--- config.mk ---
export PLATFORM = asap7
export DESIGN_NAME = gnpu_cop_dispatch
export DESIGN_NICKNAME = d
export VERILOG_FILES = /design/src/rtl/gnpu_cop_pkg.sv /design/src/rtl/gnpu_cop_decode.sv /design/src/rtl/gnpu_cop_dispatch.sv
export SDC_FILE = /design/constraint.sdc
export NUM_CORES = 1
export LEC_CHECK = 0
export BUFFER_PORTS_ARGS = -buffer_cell BUFx3_ASAP7_75t_R
export CAP_MARGIN = 15
export CORE_UTILIZATION = 50
export CORNER = TC
export DETAILED_ROUTE_END_ITERATION = 8
export PLACE_DENSITY_LB_ADDON = 0.3
export SYNTH_ARGS = -nofsm -noshare
export SYNTH_HDL_FRONTEND = slang
export SYNTH_SLANG_ARGS = --single-unit
--- constraint.sdc ---
# times in ps, capacitances in fF
create_clock -name clk -period 525 [get_ports clk]
set_input_delay 26.25 -clock clk [delete_from_list [all_inputs] [get_ports clk]]
set_output_delay 26.25 -clock clk [all_outputs]
set_load 0.5 [all_outputs]
--- src/rtl/gnpu_cop_pkg.sv ---
// Purpose: shared encodings, decoded-op enum and issue-slot layout for the coprocessor dispatcher.
// Latency: n/a (types and constants only).
// Backpressure: n/a.
`ifndef COP_INST_WIDTH
`define COP_INST_WIDTH 32
`endif
`ifndef COP_REG_WIDTH
`define COP_REG_WIDTH 64
`endif

package gnpu_cop_pkg;

    localparam int COP_INST_W = `COP_INST_WIDTH;
    localparam int COP_REG_W  = `COP_REG_WIDTH;

    // Custom-1 style opcode shared by every coprocessor instruction
    localparam logic [6:0] OPC_COP = 7'b0101011;

    localparam logic [2:0] F3_FENCE      = 3'b000;
    localparam logic [2:0] F3_PRELOADC   = 3'b001;
    localparam logic [2:0] F3_TMMA       = 3'b010;
    localparam logic [2:0] F3_POSTSTOREC = 3'b011;
    localparam logic [2:0] F3_PRELOADA   = 3'b100;
    localparam logic [2:0] F3_PERF       = 3'b111;

    typedef enum logic [2:0] {
        OP_FENCE,
        OP_PRELOADC,
        OP_PRELOADA,
        OP_TMMA,
        OP_POSTSTOREC,
        OP_PERF,
        OP_ILLEGAL
    } op_e;

    // One accepted instruction waiting to issue
    typedef struct packed {
        op_e                  op;
        logic [2:0]           funct3;
        logic [COP_REG_W-1:0] rs1;
        logic [COP_REG_W-1:0] rs2;
        logic [COP_REG_W-1:0] rs3;
    } slot_t;

endpackage

--- src/rtl/gnpu_cop_decode.sv ---
// Purpose: classify a coprocessor instruction word into an op_e (perf read legal only with GNPU_COP_PERF_EN).
// Latency: purely combinational.
// Backpressure: none.
module gnpu_cop_decode
    import gnpu_cop_pkg::*;
(
    input  logic [COP_INST_W-1:0] insn_i,
    output op_e                   op_o
);

    logic [6:0] opcode;
    logic [2:0] funct3;
    logic       unused_insn_bits;

    assign opcode           = insn_i[6:0];
    assign funct3           = insn_i[14:12];
    assign unused_insn_bits = ^{insn_i[COP_INST_W-1:15], insn_i[11:7]};

    // Map opcode/funct3 to an operation; anything unrecognised is illegal
    always_comb begin
        op_o = OP_ILLEGAL;
        if (opcode == OPC_COP) begin
            case (funct3)
                F3_FENCE:      op_o = OP_FENCE;
                F3_PRELOADC:   op_o = OP_PRELOADC;
                F3_PRELOADA:   op_o = OP_PRELOADA;
                F3_TMMA:       op_o = OP_TMMA;
                F3_POSTSTOREC: op_o = OP_POSTSTOREC;
`ifdef GNPU_COP_PERF_EN
                F3_PERF:       op_o = OP_PERF;
`else
                F3_PERF:       op_o = OP_ILLEGAL;
`endif
                default:       op_o = OP_ILLEGAL;
            endcase
        end
    end

endmodule

--- src/rtl/gnpu_cop_dispatch.sv ---
// Purpose: one-slot coprocessor dispatcher with per-unit busy hazards; GNPU_COP_PERF_EN adds a tmma counter read.
// Latency: request accepted in N, earliest issue N+1, response valid N+2; slot refills on the issue cycle.
// Backpressure: issue stalls on unit busy, unit cmd_rdy low, or an undrained response; req_rdy drops when the slot is stuck.
module gnpu_cop_dispatch
    import gnpu_cop_pkg::*;
#(
    parameter int RESP_ERR_BIT = 8,
    parameter int PERF_CNT_W   = 32
) (
    input  logic                       clk,
    input  logic                       rst_n,
    input  logic                       cpu_tpu_req_vld_i,
    output logic                       cpu_tpu_req_rdy_o,
    input  logic [`COP_INST_WIDTH-1:0] cpu_tpu_req_insn_i,
    input  logic [`COP_REG_WIDTH-1:0]  cpu_tpu_req_rs1_data_i,
    input  logic [`COP_REG_WIDTH-1:0]  cpu_tpu_req_rs2_data_i,
    input  logic [`COP_REG_WIDTH-1:0]  cpu_tpu_req_rs3_data_i,
    output logic                       cpu_tpu_resp_vld_o,
    input  logic                       cpu_tpu_resp_rdy_i,
    output logic [`COP_REG_WIDTH-1:0]  cpu_tpu_resp_data_o,
    output logic                       ld_cmd_vld_o,
    input  logic                       ld_cmd_rdy_i,
    output logic                       ld_cmd_isa_o,
    input  logic                       ld_done_i,
    output logic                       mac_cmd_vld_o,
    input  logic                       mac_cmd_rdy_i,
    input  logic                       mac_done_i,
    output logic                       st_cmd_vld_o,
    input  logic                       st_cmd_rdy_i,
    input  logic                       st_done_i,
    output logic [`COP_REG_WIDTH-1:0]  cmd_rs1_o,
    output logic [`COP_REG_WIDTH-1:0]  cmd_rs2_o,
    output logic [`COP_REG_WIDTH-1:0]  cmd_rs3_o
);

    slot_t                slot_q, slot_d;
    logic                 slot_vld_q, slot_vld_d;
    logic                 ld_busy_q, ld_busy_d;
    logic                 mac_busy_q, mac_busy_d;
    logic                 st_busy_q, st_busy_d;
    logic                 resp_vld_q, resp_vld_d;
    logic [COP_REG_W-1:0] resp_data_q, resp_data_d;
    logic [COP_REG_W-1:0] resp_word;

    op_e  req_op;
    logic req_hs;
    logic resp_free;
    logic hazard_ok;
    logic unit_rdy;
    logic issue_ok;
    logic slot_fire;
    logic is_preload, is_tmma, is_store;
    logic ld_cmd_vld, mac_cmd_vld, st_cmd_vld;
    logic ld_hs, mac_hs, st_hs;

`ifdef GNPU_COP_PERF_EN
    logic [PERF_CNT_W-1:0] perf_cnt_q, perf_cnt_d;
`else
    localparam int unused_perf_cnt_w = PERF_CNT_W;
`endif

    gnpu_cop_decode u_decode (
        .insn_i (cpu_tpu_req_insn_i),
        .op_o   (req_op)
    );

    assign is_preload = (slot_q.op == OP_PRELOADC) || (slot_q.op == OP_PRELOADA);
    assign is_tmma    = (slot_q.op == OP_TMMA);
    assign is_store   = (slot_q.op == OP_POSTSTOREC);

    // The response register can take a new word if it is empty or being drained this cycle
    assign resp_free = !resp_vld_q || cpu_tpu_resp_rdy_i;

    // Hazard rule and target-unit ready for the op sitting in the slot
    always_comb begin
        hazard_ok = 1'b1;
        unit_rdy  = 1'b1;
        case (slot_q.op)
            OP_PRELOADC, OP_PRELOADA: begin
                hazard_ok = !mac_busy_q && !ld_busy_q;
                unit_rdy  = ld_cmd_rdy_i;
            end
            OP_TMMA: begin
                hazard_ok = !ld_busy_q && !mac_busy_q;
                unit_rdy  = mac_cmd_rdy_i;
            end
            OP_POSTSTOREC: begin
                hazard_ok = !mac_busy_q && !st_busy_q;
                unit_rdy  = st_cmd_rdy_i;
            end
            OP_FENCE: begin
                hazard_ok = !ld_busy_q && !mac_busy_q && !st_busy_q;
            end
            default: begin
                hazard_ok = 1'b1;
                unit_rdy  = 1'b1;
            end
        endcase
    end

    // cmd_vld excludes cmd_rdy so a unit may wait for valid before raising ready
    assign issue_ok    = slot_vld_q && resp_free && hazard_ok;
    assign ld_cmd_vld  = issue_ok && is_preload;
    assign mac_cmd_vld = issue_ok && is_tmma;
    assign st_cmd_vld  = issue_ok && is_store;
    assign ld_hs       = ld_cmd_vld && ld_cmd_rdy_i;
    assign mac_hs      = mac_cmd_vld && mac_cmd_rdy_i;
    assign st_hs       = st_cmd_vld && st_cmd_rdy_i;
    assign slot_fire   = issue_ok && unit_rdy;
    assign req_hs      = cpu_tpu_req_vld_i && cpu_tpu_req_rdy_o;

    assign cpu_tpu_req_rdy_o   = !slot_vld_q || slot_fire;
    assign cpu_tpu_resp_vld_o  = resp_vld_q;
    assign cpu_tpu_resp_data_o = resp_data_q;
    assign ld_cmd_vld_o        = ld_cmd_vld;
    assign mac_cmd_vld_o       = mac_cmd_vld;
    assign st_cmd_vld_o        = st_cmd_vld;
    assign ld_cmd_isa_o        = (slot_q.op == OP_PRELOADA);
    assign cmd_rs1_o           = slot_q.rs1;
    assign cmd_rs2_o           = slot_q.rs2;
    assign cmd_rs3_o           = slot_q.rs3;

    // Response word for the issuing op: funct3 plus error flag, or the counter for a perf read
    always_comb begin
        resp_word               = '0;
        resp_word[2:0]          = slot_q.funct3;
        resp_word[RESP_ERR_BIT] = (slot_q.op == OP_ILLEGAL);
`ifdef GNPU_COP_PERF_EN
        if (slot_q.op == OP_PERF) begin
            resp_word                 = '0;
            resp_word[PERF_CNT_W-1:0] = perf_cnt_q;
        end
`endif
    end

    // Next state for slot, busy bits, response register and counter
    always_comb begin
        slot_d      = slot_q;
        slot_vld_d  = slot_vld_q;
        resp_vld_d  = resp_vld_q;
        resp_data_d = resp_data_q;

        if (req_hs) begin
            slot_vld_d    = 1'b1;
            slot_d.op     = req_op;
            slot_d.funct3 = cpu_tpu_req_insn_i[14:12];
            slot_d.rs1    = cpu_tpu_req_rs1_data_i;
            slot_d.rs2    = cpu_tpu_req_rs2_data_i;
            slot_d.rs3    = cpu_tpu_req_rs3_data_i;
        end else if (slot_fire) begin
            slot_vld_d = 1'b0;
        end

        // A done from an idle unit leaves busy low; set wins since set implies idle
        ld_busy_d  = ld_hs  ? 1'b1 : (ld_done_i  ? 1'b0 : ld_busy_q);
        mac_busy_d = mac_hs ? 1'b1 : (mac_done_i ? 1'b0 : mac_busy_q);
        st_busy_d  = st_hs  ? 1'b1 : (st_done_i  ? 1'b0 : st_busy_q);

        if (resp_vld_q && cpu_tpu_resp_rdy_i) begin
            resp_vld_d = 1'b0;
        end
        if (slot_fire) begin
            resp_vld_d  = 1'b1;
            resp_data_d = resp_word;
        end

`ifdef GNPU_COP_PERF_EN
        perf_cnt_d = perf_cnt_q + (mac_hs ? PERF_CNT_W'(1) : PERF_CNT_W'(0));
`endif
    end

    // State registers; reset discards any in-flight unit state
    always_ff @(posedge clk or negedge rst_n) begin
        if (!rst_n) begin
            slot_q      <= '0;
            slot_vld_q  <= 1'b0;
            ld_busy_q   <= 1'b0;
            mac_busy_q  <= 1'b0;
            st_busy_q   <= 1'b0;
            resp_vld_q  <= 1'b0;
            resp_data_q <= '0;
`ifdef GNPU_COP_PERF_EN
            perf_cnt_q  <= '0;
`endif
        end else begin
            slot_q      <= slot_d;
            slot_vld_q  <= slot_vld_d;
            ld_busy_q   <= ld_busy_d;
            mac_busy_q  <= mac_busy_d;
            st_busy_q   <= st_busy_d;
            resp_vld_q  <= resp_vld_d;
            resp_data_q <= resp_data_d;
`ifdef GNPU_COP_PERF_EN
            perf_cnt_q  <= perf_cnt_d;
`endif
        end
    end

endmodule

==> tab_implementation.tex, run 1 <==
\begin{tabular}{lr}
\hline
Metric & Value \\
\hline
\multicolumn{2}{l}{\textbf{Setup path}} \\
Type of element launching the critical path & flop \\
CP max FO & 27 \\
Path depth of the worst reg2reg path & 7 \\
Capture point of the worst reg-to-reg path & cmd\_rs3\_o[13]\$\_DFFE\_PN0P\_ \\
Worst r2r src & slot\_q[195]\$\_DFFE\_PN0P\_ \\
Worst Path Required & 499 ps \\
Worst-case register-to-register setup slack & about 66 ps \\
Category of the critical setup timing path & flop to output pin \\
Critical Path, Cell by Cell & XOR2x2 -> NAND3x1 -> OA31x2 -> OA21x2 -> BUFx6f -> INVx2 -> BUFx3 \\
Signal arrival time at the worst endpoint & 472 ps \\
Slowest stage cell on the critical path & DFFASRHQNx1\_ASAP7\_75t\_R \\
Critical Path End Type & output pin \\
Delay of the slowest cell on the worst path & between 80 and 90 ps \\
\multicolumn{2}{l}{\textbf{Route}} \\
DRC viols & 0 \\
Number of nets with antenna violations after detailed routing & 0 \\
Drt via density & between 6 and 7 \\
Aggregate routed wire length & roughly 5200 um \\
Count of vias placed by the detailed router & about 15000 \\
Number of search-and-repair iterations in the first detailed-routing pass & 4 \\
Wire length per cell after detailed routing & 2.085 um \\
Initial DRC count & between 200 and 300 \\
\multicolumn{2}{l}{\textbf{Logic synthesis}} \\
Distinct cells, synth & 33 \\
Post-synthesis register bit count & a little over 200 \\
Post-Syn Area per Cell & approximately 0.14 um2 \\
Part of the Yosys area used for sequential elements & 0.4735 \\
Number of warnings reported in the yosys synthesis log & 1 \\
Mapped Cells & 1177 \\
Post-Synthesis Cell Area & 165.7 um2 \\
\multicolumn{2}{l}{\textbf{Clocking}} \\
Count of clock tree sinks & a little over 200 \\
H-tree depth & 1 \\
CTS tree & done \\
Clock slew seen by the registers of the worst setup and hold paths & 18 ps \\
Number of buffers created by CTS & 25 \\
Clk root buf & BUFx4\_ASAP7\_75t\_R \\
Worst skew pair latency & 98 ps \\
Setup fix buffers added after clock tree synthesis & 0 \\
Clock Tree Buf Depth & 3 \\
\multicolumn{2}{l}{\textbf{Place}} \\
Placed cell area & 192.6 um2 \\
Placed instance count & 1688 \\
Gp weighted congestion & between 0.5 and 0.6 \\
Number of buffer cells added on primary ports & 413 \\
Post-detail-place hpwl & $\sim$2800 um \\
Pre-CTS setup slack & 126.4 ps \\
\multicolumn{2}{l}{\textbf{Min path}} \\
Worst hold-check path type & input pin to flop \\
Number of cells on the worst hold path & 3 \\
Hold EP & cmd\_rs2\_o[38]\$\_DFFE\_PN0P\_ \\
Source of the worst hold timing path & cpu\_tpu\_req\_rs2\_data\_i[38] \\
\multicolumn{2}{l}{\textbf{Power}} \\
Pwr dens & 7001 nW/um2 \\
Switching power of the nets & 586.7 uW \\
Peak supply drop & $\sim$2500 uV \\
Leakage power of the design & 0.1880 uW \\
Switching power as a share of total power & 0.3281 \\
Clock Power Share & 0.236 \\
Internal Dissipation & $\sim$1200 uW \\
Reg power frac & 0.363 \\
Overall Power & 1788 uW \\
Combinational share of power & 0.401 \\
\multicolumn{2}{l}{\textbf{Cells and area}} \\
Leading cell type in the layout, fill and taps excluded & BUFx2\_ASAP7\_75t\_R \\
Fill count & 1218 \\
Fraction of layout cells with a size suffix above 1 & 0.5324 \\
Non-filler instance count after layout & approximately 2500 \\
Highest-count cells in the layout ignoring fill and taps & BUFx2\_ASAP7\_75t\_R, BUFx3\_ASAP7\_75t\_R, INVx1\_ASAP7\_75t\_R, DFFASRHQNx1\_ASAP7\_75t\_R, TIEHIx1\_ASAP7\_75t\_R \\
Net count, final & 2580 \\
Final non-filler cell area & 255.4 um2 \\
Antenna cell count & 0 \\
Layout-stage area growth over the synthesis result & 54.12\% \\
\multicolumn{2}{l}{\textbf{STA}} \\
Max Clock Skew & approximately 8 ps \\
Final min period & 498.2 ps \\
Setup repair after global routing missed its margin & no \\
Highest Clock Rate & between 2000 and 2500 MHz \\
Number of max-slew violations in the final report & 0 \\
Slew at the pin closest to its max-slew limit & roughly 270 ps \\
Fin Hold WS & -50.32 ps \\
Fin Setup TNS & 0 ps \\
Setup slack after layout & 26.78 ps \\
Number of hold violations in the final report & 15 \\
Tcrit/Tclk final & 0.9490 \\
Final setup violation count & 0 \\
Max-slew headroom at the worst pin & 0.1564 \\
\multicolumn{2}{l}{\textbf{Floorplan}} \\
Die span in y & 20.21 um \\
Die X-Extent & just over 20 um \\
Standard-cell row count & 67 \\
Number of primary I/O pins & 496 \\
Starting density of the core & 0.5049 \\
Die area & 408.2 um2 \\
Core outline area & 328.2 um2 \\
\multicolumn{2}{l}{\textbf{Global route}} \\
Overall fraction of global-route tracks in use & 0.1191 \\
Number of global-route vias before repair & 12372 \\
Maximum number of pins on one net before global-route repair & 85 \\
Grt ovf & 0 \\
Wire length of the first global-routing pass & 6340 um \\
\multicolumn{2}{l}{\textbf{Outcome}} \\
Violated checks & hold timing \\
Outcome & complete, but fails checks \\
\multicolumn{2}{l}{\textbf{Flow run}} \\
Max Cap Viol & 0 \\
\hline
\end{tabular}
-- power by group through the flow --
stage / clock [uW] / combinational, uW / sequential [uW]
6_report: 422 / 716 / 650
5_1_grt: 439 / 744 / 654
4_1_cts: 419 / 594 / 643
3_5_place_dp: 0 / 512 / 652
3_3_place_gp: 0 / 509 / 648
2_1_floorplan: 0 / 410 / 639
-- cell usage after synthesis, drive strengths merged --
cell type,count,area (um2)
AO221,1,0.1458
NAND3,1,0.1604
OR3,3,0.2624
AND4,2,0.2041
AOI21,3,0.3499
INV,210,9.200
OA211,1,0.1166
AO21,3,0.2624
TIELO,1,0.04374
OR5,1,0.1166
AND2,2,0.1750
NOR2,5,0.4374
OAI22,197,28.72
NAND2,198,17.32
OA21,4,0.4082
OAI21,1,0.1166
TIEHI,1,0.04374
MAJ,1,0.1312
XOR2,1,0.1604
OR4,3,0.3062
OR2,2,0.1750
XNOR2,1,0.1604
BUF,321,27.25
OA22,2,0.2916
AND3,3,0.2624
DFFASRHQN,207,78.47
OA31,1,0.2187
AOI221,1,0.2041
-- cells by family (layout without fill, tap and decap cells) --
group                    Yosys count  after routing  synth area share
other                              2            267         0.0005279
buffers and inverters            531           1452            0.2200
AO/OA/AOI/OAI                    214            214            0.1861
AND/OR/NAND/NOR                  220            220            0.1172
XOR/XNOR                           2              2          0.001936
adder cells (fa/ha/maj)            1              1         0.0007918
flip-flops                       207            207            0.4735
-- state kept, by name, summed over array words and instances, names as in the netlist --
signal	flops
cpu_tpu_resp_data_o	4
cmd_rs3_o	64
cmd_rs2_o	64
mac_busy_q	1
ld_busy_q	1
st_busy_q	1
resp_word	3
cmd_rs1_o	64
slot_vld_q	1
slot_q	3
cpu_tpu_resp_vld_o	1
-- per-layer routing --
layer,GRT usage,routed length [um],vias up
M4,0.06844,806,330
M7,0.001243,5,-
M6,0,0,2
M3,0.2327,2673,1518
M2,0.2423,1404,8099
M1,-,-,5524
M5,0.04519,315,2
-- worst max-delay path, delay by kind of cell (launching register included) --
family	cells	cell delay (ps)
simple gates	1	26
flops	1	82
buf+inv	3	96
compound gates	2	117
xor+xnor	1	42
-- final cells by class --
class                           instances  area, um2  area share
Clock buffer                           44      6.955     0.02723
Multi-Input combinational cell        437      50.71      0.1985
Tap cell                              134      3.907     0.01530
Sequential cell                       207      78.47      0.3072
Tie cell                              267      11.68     0.04573
Inverter                              210      9.200     0.03602
Timing Repair Buffer                 1198      94.48      0.3699
-- how the worst max path moves through the flow --
stage                            startpoint                  endpoint
floorplan           slot_q[195]$_DFFE_PN0P_  resp_word[0]$_DFFE_PN0P_
global placement    slot_q[195]$_DFFE_PN0P_   slot_q[196]$_DFFE_PN0P_
detailed placement  slot_q[195]$_DFFE_PN0P_   slot_q[196]$_DFFE_PN0P_
CTS                 slot_q[195]$_DFFE_PN0P_         cpu_tpu_req_rdy_o
global route        slot_q[195]$_DFFE_PN0P_         cpu_tpu_req_rdy_o
finish              slot_q[195]$_DFFE_PN0P_         cpu_tpu_req_rdy_o
-- through the flow --
step	hold slack [ps]	util
after floorplan	5.087	-
after global placement	36.89	0.5867
after detailed placement	37.43	0.5867
after CTS	-54.53	0.6850
after global routing	-56.43	0.7781
final	-50.32	0.7781
-- what timing repair did --
action	4_1_cts	5_1_grt
hold buffers	347	418
resized for setup	0	0
hold endpoints to repair	284	198
Note: power is estimated with default switching activity, not from simulation.
==> inputs of run 2 (changes only) <==
--- a/config.mk
+++ b/config.mk
@@ -11,6 +11,7 @@
 export CORNER = TC
 export DETAILED_ROUTE_END_ITERATION = 8
 export PLACE_DENSITY_LB_ADDON = 0.3
+export REMOVE_ABC_BUFFERS = 1
 export SYNTH_ARGS = -nofsm -noshare
 export SYNTH_HDL_FRONTEND = slang
 export SYNTH_SLANG_ARGS = --single-unit
==> tab_implementation.tex, run 2 (synthesis results as in run 1) <==
\begin{tabular}{lr}
\hline
Metric & Value \\
\hline
\multicolumn{2}{l}{\textbf{Route}} \\
Drt via density & around 6.2 \\
Initial DRC count & 314 \\
Number of nets with antenna violations after detailed routing & 0 \\
DRC viols & 0 \\
Wire length per cell after detailed routing & 2.056 um \\
Count of vias placed by the detailed router & 15504 \\
Aggregate routed wire length & around 5100 um \\
Number of search-and-repair iterations in the first detailed-routing pass & 4 \\
\multicolumn{2}{l}{\textbf{STA}} \\
Fin Setup TNS & 0 ps \\
Max-slew headroom at the worst pin & -0.06178 \\
Max Clock Skew & 6.924 ps \\
Highest Clock Rate & 2003 MHz \\
Final setup violation count & 0 \\
Number of max-slew violations in the final report & 18 \\
Tcrit/Tclk final & 0.9511 \\
Final min period & 499.3 ps \\
Fin Hold WS & -53.88 ps \\
Slew at the pin closest to its max-slew limit & 339.8 ps \\
Number of hold violations in the final report & 112 \\
Setup repair after global routing missed its margin & no \\
Setup slack after layout & $\sim$26 ps \\
\multicolumn{2}{l}{\textbf{Floorplan}} \\
Starting density of the core & 0.5049 \\
Die area & 408.2 um2 \\
Core outline area & about 330 um2 \\
Standard-cell row count & 67 \\
Number of primary I/O pins & 496 \\
Die span in y & 20.21 um \\
Die X-Extent & $\sim$20 um \\
\multicolumn{2}{l}{\textbf{Setup path}} \\
CP max FO & 96 \\
Category of the critical setup timing path & flop to flop \\
Worst Path Required & 604 ps \\
Worst-case register-to-register setup slack & 26 ps \\
Critical Path, Cell by Cell & AND2x2 -> AO221x1 -> OR2x2 -> AOI221x1 -> BUFx24 -> OAI22x1 -> BUFx2 \\
Type of element launching the critical path & flop \\
Delay of the slowest cell on the worst path & slightly below 80 ps \\
Signal arrival time at the worst endpoint & 578 ps \\
Cell family with most CP delay & compound AO/OA/AOI/OAI gates \\
Slowest stage cell on the critical path & DFFASRHQNx1\_ASAP7\_75t\_R \\
Worst Path Buf+Inv & 2 \\
Critical Path End Type & flop \\
\multicolumn{2}{l}{\textbf{Clocking}} \\
H-tree depth & 1 \\
Worst skew pair latency & 98 ps \\
Clk root buf & BUFx4\_ASAP7\_75t\_R \\
CTS tree & done \\
Number of buffers created by CTS & 26 \\
Resized Gates After CTS & 0 \\
Clock slew seen by the registers of the worst setup and hold paths & 16 ps \\
Clock Tree Buf Depth & 3 \\
Count of clock tree sinks & 207 \\
\multicolumn{2}{l}{\textbf{Power}} \\
Pwr dens & roughly 7000 nW/um2 \\
Peak supply drop & 2324 uV \\
Combinational share of power & 0.396 \\
Switching power as a share of total power & 0.3259 \\
Overall Power & 1813 uW \\
Clock Power Share & 0.246 \\
Reg power frac & 0.358 \\
Leakage power of the design & 0.1889 uW \\
Internal Dissipation & 1222 uW \\
Switching power of the nets & 590.9 uW \\
\multicolumn{2}{l}{\textbf{Cells and area}} \\
Layout-stage area growth over the synthesis result & 54.51\% \\
Sequential cell area & 78.47 um2 \\
Leading cell type in the layout, fill and taps excluded & BUFx2\_ASAP7\_75t\_R \\
Fill count & between 1000 and 1500 \\
Fraction of layout cells with a size suffix above 1 & 0.5324 \\
Net count, final & 2580 \\
Final core occ & 0.7801 \\
Antenna cell count & 0 \\
Highest-count cells in the layout ignoring fill and taps & BUFx2\_ASAP7\_75t\_R, BUFx3\_ASAP7\_75t\_R, INVx1\_ASAP7\_75t\_R, DFFASRHQNx1\_ASAP7\_75t\_R, TIEHIx1\_ASAP7\_75t\_R \\
Multi-input combinational cell area & $\sim$51 um2 \\
\multicolumn{2}{l}{\textbf{Place}} \\
Number of buffer cells added on primary ports & 413 \\
Post-detail-place hpwl & about 2700 um \\
Pre-CTS setup slack & 135.5 ps \\
Gp weighted congestion & 0.5715 \\
\multicolumn{2}{l}{\textbf{Global route}} \\
Maximum number of pins on one net before global-route repair & roughly 120 \\
Wire length of the first global-routing pass & 6341 um \\
Number of global-route vias before repair & between 10000 and 15000 \\
Grt ovf & 0 \\
Overall fraction of global-route tracks in use & 0.1188 \\
\multicolumn{2}{l}{\textbf{Outcome}} \\
Outcome & complete, but fails checks \\
Violated checks & hold timing, slew limit \\
\multicolumn{2}{l}{\textbf{Flow run}} \\
Max Cap Viol & 0 \\
\multicolumn{2}{l}{\textbf{Min path}} \\
Worst hold-check path type & input pin to async pin \\
\hline
\end{tabular}
## run 2: cell types whose count changed in the layout (fill, tap and decap cells not counted), sizes merged
cell	change
CKINVDC	+1
BUF	-1
## run 2: layout make-up
| type | instances | share of cell area |
|---|---|---|
| Timing Repair Buffer | 1197 | 0.3689 |
| Tap cell | 134 | 0.01526 |
| Sequential cell | 207 | 0.3065 |
| Multi-Input combinational cell | 437 | 0.1980 |
| Clock inverter | 1 | 0.001367 |
| Tie cell | 267 | 0.04561 |
| Inverter | 210 | 0.03593 |
| Clock buffer | 44 | 0.02841 |
## run 2: final timing paths
check / start / end / depth (start not counted)
worst max-delay path: slot_q[195]$_DFFE_PN0P_ / cmd_rs3_o[45]$_DFFE_PN0P_ / 7
worst min-delay path: rst_n / cmd_rs1_o[10]$_DFFE_PN0P_ / 1
worst max register to register: slot_q[195]$_DFFE_PN0P_ / cmd_rs3_o[45]$_DFFE_PN0P_ / 7
worst min register to register: resp_word[0]$_DFFE_PN0P_ / cpu_tpu_resp_data_o[0]$_DFFE_PN0P_ / 1
max in group asynchronous: rst_n / cmd_rs3_o[7]$_DFFE_PN0P_ / 2
min in group clk: cpu_tpu_req_rs3_data_i[6] / cmd_rs3_o[6]$_DFFE_PN0P_ / 3
## run 2: metal layers
metal | wire, um | GRT usage | vias to the layer above | part of all wire
M1 | - | - | 5524 | -
M2 | 1408 | 0.2485 | 8102 | 0.27
M7 | 0 | 0 | - | 0
M6 | 0 | 0 | 0 | 0
M4 | 791 | 0.06433 | 316 | 0.15
M3 | 2680 | 0.2290 | 1562 | 0.52
M5 | 253 | 0.04698 | 0 | 0.049
## run 2: through the flow
step / cell area [um2] / std cells
after floorplan: 150.1 / 1121
after global placement: 192.7 / 1687
after detailed placement: 192.7 / 1687
after CTS: 225.6 / 2079
after global routing: 256.1 / 2497
final: 256.1 / 2497
## run 2: power groups by stage
stage / clock network, uW / logic, uW / registers [uW]
2_1_floorplan: 0 / 348 / 645
3_3_place_gp: 0 / 511 / 648
4_1_cts: 441 / 595 / 642
5_1_grt: 460 / 745 / 654
6_report: 446 / 718 / 649
3_5_place_dp: 0 / 513 / 650
## run 2: timing repair
| action | in CTS | in global routing |
|---|---|---|
| hold buffers | 347 | 418 |
| setup buffers | 0 | 0 |
| hold endpoints to repair | 302 | 215 |
==> inputs of run 3 (changes only) <==
--- a/config.mk
+++ b/config.mk
@@ -5,11 +5,11 @@
 export SDC_FILE = /design/constraint.sdc
 export NUM_CORES = 1
 export LEC_CHECK = 0
-export BUFFER_PORTS_ARGS = -buffer_cell BUFx3_ASAP7_75t_R
 export CAP_MARGIN = 15
 export CORE_UTILIZATION = 50
 export CORNER = TC
 export DETAILED_ROUTE_END_ITERATION = 8
+export DONT_BUFFER_PORTS = 1
 export PLACE_DENSITY_LB_ADDON = 0.3
 export REMOVE_ABC_BUFFERS = 1
 export SYNTH_ARGS = -nofsm -noshare
==> tab_implementation.tex, run 3 (synthesis results as in run 1) <==
\begin{tabular}{lr}
\hline
Metric & Value \\
\hline
\multicolumn{2}{l}{\textbf{Cells and area}} \\
Fraction of layout cells with a size suffix above 1 & 0.3750 \\
Highest-count cells in the layout ignoring fill and taps & BUFx2\_ASAP7\_75t\_R, INVx1\_ASAP7\_75t\_R, DFFASRHQNx1\_ASAP7\_75t\_R, TIEHIx1\_ASAP7\_75t\_R, NAND2x1\_ASAP7\_75t\_R \\
Antenna cell count & 0 \\
Net count, final & 1985 \\
Layout-stage area growth over the synthesis result & 24.11\% \\
Final non-filler cell area & 205.7 um2 \\
Non-filler instance count after layout & 1902 \\
Fill count & between 1500 and 2000 \\
Leading cell type in the layout, fill and taps excluded & BUFx2\_ASAP7\_75t\_R \\
\multicolumn{2}{l}{\textbf{Route}} \\
Initial DRC count & 300 \\
Wire length per cell after detailed routing & 2.088 um \\
Number of search-and-repair iterations in the first detailed-routing pass & 4 \\
Aggregate routed wire length & 3971 um \\
Drt via density & about 6.5 \\
Number of nets with antenna violations after detailed routing & 0 \\
Count of vias placed by the detailed router & between 10000 and 15000 \\
DRC viols & 0 \\
\multicolumn{2}{l}{\textbf{Clocking}} \\
Setup fix buffers added after clock tree synthesis & 0 \\
Worst skew pair latency & around 99 ps \\
Clk root buf & BUFx4\_ASAP7\_75t\_R \\
Count of clock tree sinks & just over 200 \\
CTS tree & done \\
Clock Tree Buf Depth & 3 \\
Clock slew seen by the registers of the worst setup and hold paths & 16 ps \\
H-tree depth & 1 \\
Number of buffers created by CTS & 26 \\
\multicolumn{2}{l}{\textbf{Setup path}} \\
Critical Path, Cell by Cell & AND2x2 -> AO221x1 -> OR2x2 -> AOI221x1 -> BUFx3 -> OAI22x1 -> BUFx2 \\
Worst-case register-to-register setup slack & 95 ps \\
Signal arrival time at the worst endpoint & 508 ps \\
CP max FO & 25 \\
Slowest stage cell on the critical path & AOI221x1\_ASAP7\_75t\_R \\
Critical Path End Type & flop \\
Worst Path Buf+Inv & 2 \\
Cell family with most CP delay & compound AO/OA/AOI/OAI gates \\
Category of the critical setup timing path & flop to flop \\
Type of element launching the critical path & flop \\
Delay of the slowest cell on the worst path & between 70 and 80 ps \\
Worst Path Required & 603 ps \\
\multicolumn{2}{l}{\textbf{Outcome}} \\
Violated checks & hold timing, slew limit \\
Outcome & complete, but fails checks \\
\multicolumn{2}{l}{\textbf{Power}} \\
Peak supply drop & 2174 uV \\
Pwr dens & 7387 nW/um2 \\
Leakage power of the design & approximately 0.13 uW \\
\multicolumn{2}{l}{\textbf{Floorplan}} \\
Core outline area & roughly 330 um2 \\
Number of primary I/O pins & 496 \\
Standard-cell row count & 67 \\
Starting density of the core & 0.5049 \\
Die span in y & 20.21 um \\
Die X-Extent & 20.21 um \\
Die area & 408.2 um2 \\
\multicolumn{2}{l}{\textbf{STA}} \\
Max-slew headroom at the worst pin & -0.3314 \\
Tcrit/Tclk final & 0.8199 \\
Final setup violation count & 0 \\
Slew at the pin closest to its max-slew limit & about 430 ps \\
Number of max-slew violations in the final report & 100 \\
Final min period & 430.4 ps \\
Setup slack after layout & roughly 95 ps \\
Max Clock Skew & 7.030 ps \\
Setup repair after global routing missed its margin & no \\
Number of hold violations in the final report & 236 \\
Fin Hold WS & -66.73 ps \\
Highest Clock Rate & 2323 MHz \\
\multicolumn{2}{l}{\textbf{Place}} \\
Gp weighted congestion & 0.5749 \\
Pre-CTS setup slack & 126.0 ps \\
Placed cell area & 155.8 um2 \\
Post-detail-place hpwl & around 2400 um \\
Number of buffer cells added on primary ports & 0 \\
Placed instance count & between 1000 and 1500 \\
\multicolumn{2}{l}{\textbf{Min path}} \\
Worst hold-check path type & input pin to flop \\
\multicolumn{2}{l}{\textbf{Global route}} \\
Wire length of the first global-routing pass & $\sim$5400 um \\
M3 layer usage reported by global route & 0.1846 \\
Overall fraction of global-route tracks in use & 0.1013 \\
Number of global-route vias before repair & around 10000 \\
Grt ovf & 0 \\
Maximum number of pins on one net before global-route repair & 197 \\
Most utilized layer in the global route result & M2 \\
M4 Track Usage GR & 0.05974 \\
M2 Use GR & 0.2164 \\
\multicolumn{2}{l}{\textbf{Flow run}} \\
Max Cap Viol & 0 \\
\hline
\end{tabular}
==> run 3: cell count changes in the layout (fill, tap and decap cells not counted), sizes merged <==
cell     before  now
INV         210  212
BUF        1241  645
CKINVDC       1    0
==> run 3: worst paths after layout <==
path | endpoint | from | cells past startpoint
hold reg to reg | cpu_tpu_resp_data_o[0]$_DFFE_PN0P_ | resp_word[0]$_DFFE_PN0P_ | 1
max in group asynchronous | cmd_rs3_o[40]$_DFFE_PN0P_ | rst_n | 5
hold / removal | cmd_rs2_o[9]$_DFFE_PN0P_ | cpu_tpu_req_rs2_data_i[9] | 2
setup reg to reg | cmd_rs3_o[31]$_DFFE_PN0P_ | slot_q[195]$_DFFE_PN0P_ | 7
setup / recovery | cmd_rs3_o[31]$_DFFE_PN0P_ | slot_q[195]$_DFFE_PN0P_ | 7
min in group asynchronous | cmd_rs2_o[34]$_DFFE_PN0P_ | rst_n | 4
==> run 3: area by class of cell <==
cell class                      instances  area (um2)  share of cell area
Sequential cell                       207       78.47              0.3815
Multi-Input combinational cell        437       50.71              0.2466
Timing Repair Buffer                  602       44.95              0.2186
Tie cell                              267       11.68             0.05678
Inverter                              210       9.200             0.04473
Clock buffer                           43       6.590             0.03204
Tap cell                              134       3.907             0.01900
Clock inverter                          2      0.1604           0.0007798
==> run 3: per-stage QoR <==
stage / TNS, ps / power [uW] / utilization
after floorplan: -253496 / 993.0 / -
after global placement: 0 / 934.4 / 0.4747
after detailed placement: 0 / 938.4 / 0.4747
after CTS: 0 / 1419 / 0.5544
after global routing: 0 / 1567 / 0.6266
final: 0 / 1519 / 0.6266
==> run 3: repair_timing <==
item,4_1_cts,5_1_grt
setup endpoints to repair,0,0
hold buffers,265,319
hold endpoints to repair,414,246
==> run 3: where the power goes <==
part / internal, uW / switching, uW
Sequential: 554 / 93.4
Clock: 235 / 169
Combinational: 225 / 243
==> run 3: layer usage <==
metal | part of all wire | routed length (um)
M7 | 0 | 0
M6 | 0 | 0
M5 | 0.062 | 246
M4 | 0.15 | 586
M3 | 0.48 | 1914
M2 | 0.31 | 1223
